[config.mk]
export PLATFORM = asap7
export DESIGN_NAME = branch_predict_unit
export DESIGN_NICKNAME = d
export VERILOG_FILES = /design/src/rtl/diaosi_types_pkg.sv /design/src/rtl/return_addr_stack.sv /design/src/rtl/branch_predict_unit.sv
export SDC_FILE = /design/constraint.sdc
export NUM_CORES = 2
export LEC_CHECK = 0
export BUFFER_PORTS_ARGS = -buffer_cell BUFx2_ASAP7_75t_R
export CORE_MARGIN = 1
export CORE_UTILIZATION = 42
export CORNER = TC
export DETAILED_ROUTE_END_ITERATION = 8
export SLEW_MARGIN = 10
export SYNTH_ARGS = -nofsm -noshare
export SYNTH_HDL_FRONTEND = slang
export SYNTH_SLANG_ARGS = --single-unit
[constraint.sdc]
# times in ps, capacitances in fF
create_clock -name CLK -period 1440 [get_ports CLK]
set_input_delay 216 -clock CLK [delete_from_list [all_inputs] [get_ports CLK]]
set_output_delay 216 -clock CLK [all_outputs]
set_load 1 [all_outputs]
[src/rtl/diaosi_types_pkg.sv]
// Shared types for the fetch-stage branch predictor: control-flow kinds and predictor modes.
package diaosi_types_pkg;

    typedef enum logic [1:0] {
        BR   = 2'd0,
        J    = 2'd1,
        JAL  = 2'd2,
        JR31 = 2'd3
    } br_kind_t;

    typedef enum int {
        BPRED_STATIC    = 0,
        BPRED_BIMODAL   = 1,
        BPRED_BTB_TAKEN = 2
    } bpred_mode_t;

endpackage

[src/rtl/return_addr_stack.sv]
// Circular return-address stack: a push when full overwrites the oldest slot, a pop when empty is ignored.
module return_addr_stack #(
    parameter int RAS_DEPTH = 4,
    parameter int DATA_W    = 32
) (
    input  logic              CLK,
    input  logic              RST,
    input  logic              push,
    input  logic              pop,
    input  logic [DATA_W-1:0] push_data,
    output logic [DATA_W-1:0] top,
    output logic              empty,
    output logic              full
);

    localparam int PTR_W = $clog2(RAS_DEPTH);

    logic [DATA_W-1:0] slot_q [RAS_DEPTH];
    logic [PTR_W-1:0]  ptr_q, ptr_d;
    logic [PTR_W:0]    cnt_q, cnt_d;

    assign empty = (cnt_q == '0);
    assign full  = (cnt_q == (PTR_W+1)'(RAS_DEPTH));
    assign top   = slot_q[ptr_q - PTR_W'(1)];

    // NOTE: every variable gets a default first so no path leaves it unassigned (no latch).
    always_comb begin
        ptr_d = ptr_q;
        cnt_d = cnt_q;
        if (push) begin
            ptr_d = ptr_q + PTR_W'(1);
            if (!full) cnt_d = cnt_q + (PTR_W+1)'(1);
        end else if (pop && !empty) begin
            ptr_d = ptr_q - PTR_W'(1);
            cnt_d = cnt_q - (PTR_W+1)'(1);
        end
    end

    // NOTE: sequential state uses non-blocking assignment so all flops update together at the edge.
    always_ff @(posedge CLK) begin
        if (RST) begin
            ptr_q <= '0;
            cnt_q <= '0;
        end else begin
            ptr_q <= ptr_d;
            cnt_q <= cnt_d;
        end
    end

    // NOTE: slot storage is deliberately not reset; cnt_q gates every read, so stale data is never used.
    always_ff @(posedge CLK) begin
        if (push && !RST) slot_q[ptr_q] <= push_data;
    end

endmodule

[src/rtl/branch_predict_unit.sv]
// Fetch-stage branch predictor: direct-mapped flop BTB with saturating counters plus a RAS for jal/jr $31.
// Lookup is combinational at IF; training, RAS maintenance and perf counters are driven from EX resolution.
module branch_predict_unit
    import diaosi_types_pkg::*;
#(
    parameter int PC_W      = 32,
    parameter int ENTRIES   = 16,
    parameter int CNT_W     = 2,
    parameter int RAS_DEPTH = 4,
    parameter int MODE      = 1
) (
    input  logic            CLK,
    input  logic            RST,
    input  logic [PC_W-1:0] lookup_pc,
    output logic            pred_taken,
    output logic [PC_W-1:0] pred_target,
    input  logic            upd_valid,
    input  logic [PC_W-1:0] upd_pc,
    input  logic [1:0]      upd_kind,
    input  logic            upd_taken,
    input  logic [PC_W-1:0] upd_target,
    input  logic            upd_pred_taken,
    input  logic [PC_W-1:0] upd_pred_target,
    output logic            mispredict,
    output logic [31:0]     hit_cnt,
    output logic [31:0]     mispred_cnt
);

    localparam int               IDX_W    = $clog2(ENTRIES);
    localparam int               TAG_W    = PC_W - IDX_W - 2;
    localparam logic [CNT_W-1:0] CTR_MAX  = '1;
    localparam logic [CNT_W-1:0] CTR_WEAK = CTR_MAX ^ (CTR_MAX >> 1);
    localparam bpred_mode_t      MODE_E   = bpred_mode_t'(MODE);

    typedef struct packed {
        logic             valid;
        logic [TAG_W-1:0] tag;
        logic [PC_W-1:0]  target;
        br_kind_t         kind;
        logic [CNT_W-1:0] ctr;
    } bpred_entry_t;

    bpred_entry_t     btb_q [ENTRIES];
    bpred_entry_t     up_entry, up_entry_d;
    logic             btb_we;
    logic [IDX_W-1:0] lk_idx, up_idx;
    logic [TAG_W-1:0] lk_tag, up_tag;
    logic             lk_hit, up_hit, lk_dir;
    br_kind_t         upd_kind_e;
    logic [PC_W-1:0]  ras_top;
    logic             ras_empty, ras_full_unused;
    logic [31:0]      hit_cnt_q, hit_cnt_d, mispred_cnt_q, mispred_cnt_d;

    assign upd_kind_e = br_kind_t'(upd_kind);
    assign lk_idx     = lookup_pc[IDX_W+1:2];
    assign lk_tag     = lookup_pc[PC_W-1:IDX_W+2];
    assign up_idx     = upd_pc[IDX_W+1:2];
    assign up_tag     = upd_pc[PC_W-1:IDX_W+2];
    assign lk_hit     = btb_q[lk_idx].valid && (btb_q[lk_idx].tag == lk_tag);
    assign up_entry   = btb_q[up_idx];
    assign up_hit     = up_entry.valid && (up_entry.tag == up_tag);

    always_comb begin
        case (MODE_E)
            BPRED_BIMODAL:   lk_dir = lk_hit && ((btb_q[lk_idx].kind != BR) || btb_q[lk_idx].ctr[CNT_W-1]);
            BPRED_BTB_TAKEN: lk_dir = lk_hit;
            default:         lk_dir = 1'b0;
        endcase
    end

    always_comb begin
        pred_taken  = lk_dir && !RST;
        pred_target = lookup_pc + PC_W'(4);
        if (lk_dir && !RST) begin
            if ((btb_q[lk_idx].kind == JR31) && !ras_empty) pred_target = ras_top;
            else                                            pred_target = btb_q[lk_idx].target;
        end
    end

    assign mispredict = upd_valid && !RST &&
                        ((upd_taken != upd_pred_taken) || (upd_taken && (upd_target != upd_pred_target)));

    // Training: a hit retrains in place, a taken miss allocates over whatever lives at the index.
    always_comb begin
        up_entry_d = up_entry;
        btb_we     = 1'b0;
        if (upd_valid) begin
            if (up_hit) begin
                btb_we            = 1'b1;
                up_entry_d.target = upd_target;
                up_entry_d.kind   = upd_kind_e;
                if (upd_taken && (up_entry.ctr != CTR_MAX))
                    up_entry_d.ctr = up_entry.ctr + CNT_W'(1);
                else if (!upd_taken && (up_entry.ctr != '0))
                    up_entry_d.ctr = up_entry.ctr - CNT_W'(1);
            end else if (upd_taken) begin
                btb_we            = 1'b1;
                up_entry_d.valid  = 1'b1;
                up_entry_d.tag    = up_tag;
                up_entry_d.target = upd_target;
                up_entry_d.kind   = upd_kind_e;
                up_entry_d.ctr    = CTR_WEAK;
            end
        end
    end

    always_ff @(posedge CLK) begin
        if (RST) begin
            for (int i = 0; i < ENTRIES; i++) begin
                btb_q[i].valid <= 1'b0;
                btb_q[i].ctr   <= '0;
            end
        end else if (btb_we) begin
            btb_q[up_idx] <= up_entry_d;
        end
    end

    assign hit_cnt_d     = (upd_valid && up_hit && (hit_cnt_q != '1)) ? hit_cnt_q + 32'd1 : hit_cnt_q;
    assign mispred_cnt_d = (mispredict && (mispred_cnt_q != '1)) ? mispred_cnt_q + 32'd1 : mispred_cnt_q;

    always_ff @(posedge CLK) begin
        if (RST) begin
            hit_cnt_q     <= '0;
            mispred_cnt_q <= '0;
        end else begin
            hit_cnt_q     <= hit_cnt_d;
            mispred_cnt_q <= mispred_cnt_d;
        end
    end

    assign hit_cnt     = hit_cnt_q;
    assign mispred_cnt = mispred_cnt_q;

    return_addr_stack #(
        .RAS_DEPTH (RAS_DEPTH),
        .DATA_W    (PC_W)
    ) u_ras (
        .CLK       (CLK),
        .RST       (RST),
        .push      (upd_valid && (upd_kind_e == JAL)),
        .pop       (upd_valid && (upd_kind_e == JR31)),
        .push_data (upd_pc + PC_W'(4)),
        .top       (ras_top),
        .empty     (ras_empty),
        .full      (ras_full_unused)
    );

endmodule

Word-level counts from Yosys, hierarchy flattened
Memories as Yosys holds them, arrays and structs flattened.
Index checks and enable logic that the tools add are counted.

storage, ports and cells
  register bits after elaboration = 69
  bits in writable memories = 1,136
  bits of input ports = 135
  output and inout bits = 98
  logic and storage cells = 82
  memories = 2

memory list
  name          words  bits a word  read ports  clocked after memory_dff  write ports  line                       text
  btb_q         16     63           2           0                         16           branch_predict_unit.sv:43  bpred_entry_t btb_q [ENTRIES];
  u_ras.slot_q  4      32           1           0                         1            return_addr_stack.sv:18    logic [DATA_W-1:0] slot_q [RAS_DEPTH];

operators by class
  add/sub/neg operators = 10
  equality and inequality tests = 12
  muxes and demuxes = 26
  reductions and logical operators = 28

operator list
  cell                                                                 count
  63-bit two-way mux                                                   3
  32-bit by 1-bit adder with 32-bit output (second input constant)     2
  32-bit by 3-bit adder with 32-bit output (second input constant)     2
  32-bit two-way mux                                                   2
  32-bit inequality test (second input constant)                       2
  63-bit OR reduction                                                  1
  26-bit equality test                                                 2
  36-bit two-way mux                                                   1
  32-bit inequality test                                               1
  27-bit two-way mux                                                   1
  1-bit logical AND                                                    17
  1-bit two-way mux                                                    10
  2-bit two-way mux                                                    5
  3-bit two-way mux                                                    3
  2-bit equality test (second input constant)                          3
  2-bit nonzero test                                                   3
  2-bit by 1-bit adder with 2-bit output (second input constant)       2
  4-bit two-way mux                                                    1
  2-bit inequality test (second input constant)                        2
  2-bit by 1-bit subtractor with 2-bit output (second input constant)  2
  3-bit by 1-bit adder with 3-bit output (second input constant)       1
  3-bit equality test (second input constant)                          1
  1-bit zero test                                                      3
  3-bit zero test                                                      1
  4 further kinds                                                      5

Longest topological paths before layout
An unclocked memory read counts as a cell.

  word-level depth = 10
  mapped depth = 19
  depth with buffers taken out = 11

By module
From an unflattened synthesis, not the netlist that was laid out.

unflattened totals
  cells, all modules = 8,112
  area total of the unflattened synthesis = 1,069.953 um^2

by module, submodules not included
  module               instances  cells an instance  area an instance (um^2)  sequential area each (um^2)
  branch_predict_unit  1          7,446              981.147                  312.595
  return_addr_stack    1          666                88.807                   38.783

Worst setup path before layout
No wires, ideal clock.

  path kind = input to output
  from = input lookup_pc[2]
  to = output pred_target[31]
  arrival = 676.3 ps
  required time = 1,224.0 ps
  setup slack = 547.7 ps
  stages on the path = 13
  buffers on the path = 2
  cell sequence = BUFx2 > BUFx2 > AND5x1 > AND4x1 > AND4x1 > AND3x1 > AND4x1 > AND5x1 > AND5x1 > AND2x2 > XNOR2x2 > NAND2x1 > OA21x2

on the way
  word-level cells in the longest chain between the ends = 6
  elaborated cells on any way between the ends = 12

ends and longest elaborated chain
  what                                                               line                                                  text
  start, declared                                                    branch_predict_unit.sv:14                             input logic [PC_W-1:0] lookup_pc,
  memory read 16 x 63 bit                                            -
  26-bit equality test / 2-bit nonzero test (equally long branches)  branch_predict_unit.sv:59, branch_predict_unit.sv:65
  1-bit logical AND / 1-bit logical OR (equally long branches)       branch_predict_unit.sv:59, branch_predict_unit.sv:65
  1-bit logical AND                                                  branch_predict_unit.sv:65                             BPRED_BIMODAL: lk_dir = lk_hit && ((btb_q[lk_idx].kind != BR) || btb_q[lk_idx].ctr[CNT_W-1]);
  1-bit logical AND                                                  branch_predict_unit.sv:74                             if (lk_dir && !RST) begin
  32-bit two-way mux (*)                                             branch_predict_unit.sv:74
  end, declared                                                      branch_predict_unit.sv:16                             output logic [PC_W-1:0] pred_target,

Mark *: on every way between the ends. The rest lies on a longest branch, timed or not.

Final worst setup path
  from = input lookup_pc[3]
  to = output pred_target[28]

Same word-level chain as after synthesis.

==> flow_metrics.py <==
metrics = {
    "place": {
        "dp_hpwl_mm": 17.58,
        "gp_congestion": 0.6010,
        "preCtsSetupSlack_ps": 176.5,
        "dpl_cell_area_sq_um": 935.3,
        "place.port_buffers": 232,
        "dpl.cell_count": 7999,
    },
    "routing": {
        "drt_pass1_iterations": 4,
        "vias": 71290,
        "drc": 0,
        "drt_wl_total_mm": 28.46,
        "via_per_inst": 8.775,
        "wl_per_cell_um": 3.503,
        "drtAntennaViolNets": 0,
        "drtIter0Drc": 1808,
    },
    "worst_setup_path": {
        "path_buf_inv": 5,
        "arrival_ps": 1084,
        "startpoint_type": "primary input",
        "end_kind": "output port",
        "max_stage_delay_ps": 129,
        "required_ps": 1224,
        "cp_cell_sequence": "BUFx8 -> INVx4 -> BUFx3 -> OA211x2 -> OR3x1 -> OA211x2 -> AO21x1 -> XOR2x2 -> OR4x1 -> OR5x1 -> OR3x1 -> INVx1 -> OA21x2 -> BUFx2",
        "critPathKind": "in2out",
        "path_delay_family": "buffers and inverters",
        "crit_fanout": 122,
        "cpMaxStageDelayCell": "INVx1",
    },
    "grt": {
        "busiest_layer": "M2",
        "grt_pass1_vias": 59530,
        "grt_pass1_wl_mm": 39.33,
        "grt_max_degree": 127,
        "use_m2": 0.3147,
        "grtUsagem4": 0.04473,
        "track_usage": 0.1337,
        "globalRoutem3Util": 0.2641,
        "gr-total-overflow": 0,
    },
    "clock_network": {
        "cts_sinks": 1205,
        "clk_pin_slew_ps": 16,
        "cts-hold-fix-buffers": 0,
        "cts_setup_buffers": 0,
        "cts_tree": "done",
        "numCtsBuffers": 69,
        "cts_buffer_depth": 3,
        "cts_resized": 0,
        "htree_levels": 3,
        "cts_root_buf": "BUFx16f",
        "clk_latency_ps": 101,
    },
    "sta": {
        "fin_ws_ps": 140.0,
        "fin_crit_sh": 0.9028,
        "max_freq_mhz": 769.2,
        "worst_pin_slew_ps": 404.4,
        "slew_violations": 62,
        "clock_skew_ps": 12.14,
        "setup-violations-final": 0,
        "finalHoldViolCount": 0,
        "grt_setup_unrepaired": "false",
        "finalCriticalPeriod_ps": 1300,
        "setup_tns_ps": 0,
        "slew_headroom": -0.2639,
    },
    "layout": {
        "final_area_sq_um": 973.7,
        "fillers": 11200,
        "layout_common_cells": "1222 x AO21x1, 1204 x DFFHQNx1, 854 x NAND2x1",
        "drive_gt1_frac": 0.2868,
        "diodes": 0,
        "final_common_cell": "AO21x1",
        "fin_cells": 8124,
        "final_nets": 7768,
        "synthToLayoutAreaGrowth_pct": 2.800,
    },
    "job": {
        "cap_violations": 0,
    },
    "pwr": {
        "p_per_area_mw_per_mm2": 3079,
        "power.leakage_nw": 853.8,
        "peakVddDrop_mv": 1.260,
    },
    "status": {
        "violations": "max-slew violations",
        "outcome": "complete, but fails checks",
    },
    "die": {
        "fp.dieH_um": 49.49,
        "die_w_um": 49.49,
        "ioPinCount": 233,
        "rows": 175,
        "start_util": 0.4228,
        "core_area_sq_mm": 0.002240,
        "fp.dieArea_sq_mm": 0.002449,
    },
    "synthesis": {
        "synthFlopType": "DFFHQNx1",
        "synth-seq-cells": 1205,
        "synth_cell_type_count": 49,
        "syn-cell-area_sq_um": 947.2,
        "synth_warnings": 1,
        "synth_async_sr_flop_share": 0,
        "syn_avg_cell_area_sq_um": 0.1196,
        "syn_nets": 8056,
        "synth_seq_area_share": 0.3710,
        "syn_inst": 7921,
    },
    "worst_hold_path": {
        "min_path_type": "reg2reg",
    },
}
[cell usage after synthesis (68+ instances only)]
master,instances,area [sq um]
OAI21x1,111,12.95
BUFx3,68,5.949
NOR2x1,671,58.70
XNOR2x2,76,12.19
AND3x1,154,13.47
AND2x2,449,39.28
OR3x1,303,26.51
OA211x2,714,83.28
NAND2x1,854,74.71
OR2x2,92,8.048
INVx1,754,32.98
OA21x2,315,32.15
BUFx2,603,43.96
DFFHQNx1,1205,351.4
AO21x1,1222,106.9
[final timing paths]
kind                               startpoint              end  slack [ps]  cells past startpoint
worst max-delay path             lookup_pc[3]  pred_target[28]         140                     14
worst min-delay path              hit_cnt[31]      hit_cnt[31]          57                      1
worst max register to register  btb_q[14][44]    btb_q[15][58]         719                     12
worst min register to register    hit_cnt[31]      hit_cnt[31]          57                      1
[kinds of logic after synthesis]
kind of cell    count (synthesis)  share of synthesized area
xor+xnor                      115                    0.01947
flops                        1205                     0.3710
buf+inv                      1443                    0.09013
simple gates                 2659                     0.2506
fa+ha+maj                       1                  0.0001385
compound gates               2498                     0.2687
[area by class of cell]
class,count,area (sq um),area share
flip-flops and latches,1205,351.4,0.3609
well taps,438,12.77,0.01312
multi-input cells,5273,510.4,0.5242
clock buffers,104,35.93,0.03690
repair buffers,328,27.69,0.02844
clock inverters,20,2.187,0.002246
inverters,756,33.29,0.03419
[layer usage]
| layer | wire length [um] | part of all wire |
|---|---|---|
| M2 | 10730 | 0.38 |
| M3 | 13200 | 0.46 |
| M4 | 3574 | 0.13 |
| M5 | 930 | 0.033 |
| M6 | 12 | 0.00042 |
| M7 | 4 | 0.00014 |
[per-stage QoR]
stage / util / total power, mW / hold WS, ps
global placement: 0.4175 / 2.078 / 56.50
finish: 0.4346 / 2.998 / 57.10
CTS: 0.4345 / 2.995 / 57.39
detailed placement: 0.4175 / 2.080 / 57.24
global route: 0.4346 / 3.064 / 59.00
floorplan: - / 1.997 / 54.55
[power breakdown]
part	total, mW	switching, mW	internal, mW
clock network	0.939	0.377	0.561
registers	1.38	0.123	1.26
logic	0.680	0.306	0.373
total	3.00	0.806	2.19
[registers in the layout, summed over array words and instances (netlist names)]
register,count
hit_cnt,32
u_ras.slot_q,128
btb_q,1008
u_ras.cnt_q,3
u_ras.ptr_q,2
mispred_cnt,32
Note: power is estimated with default switching activity, not from simulation.
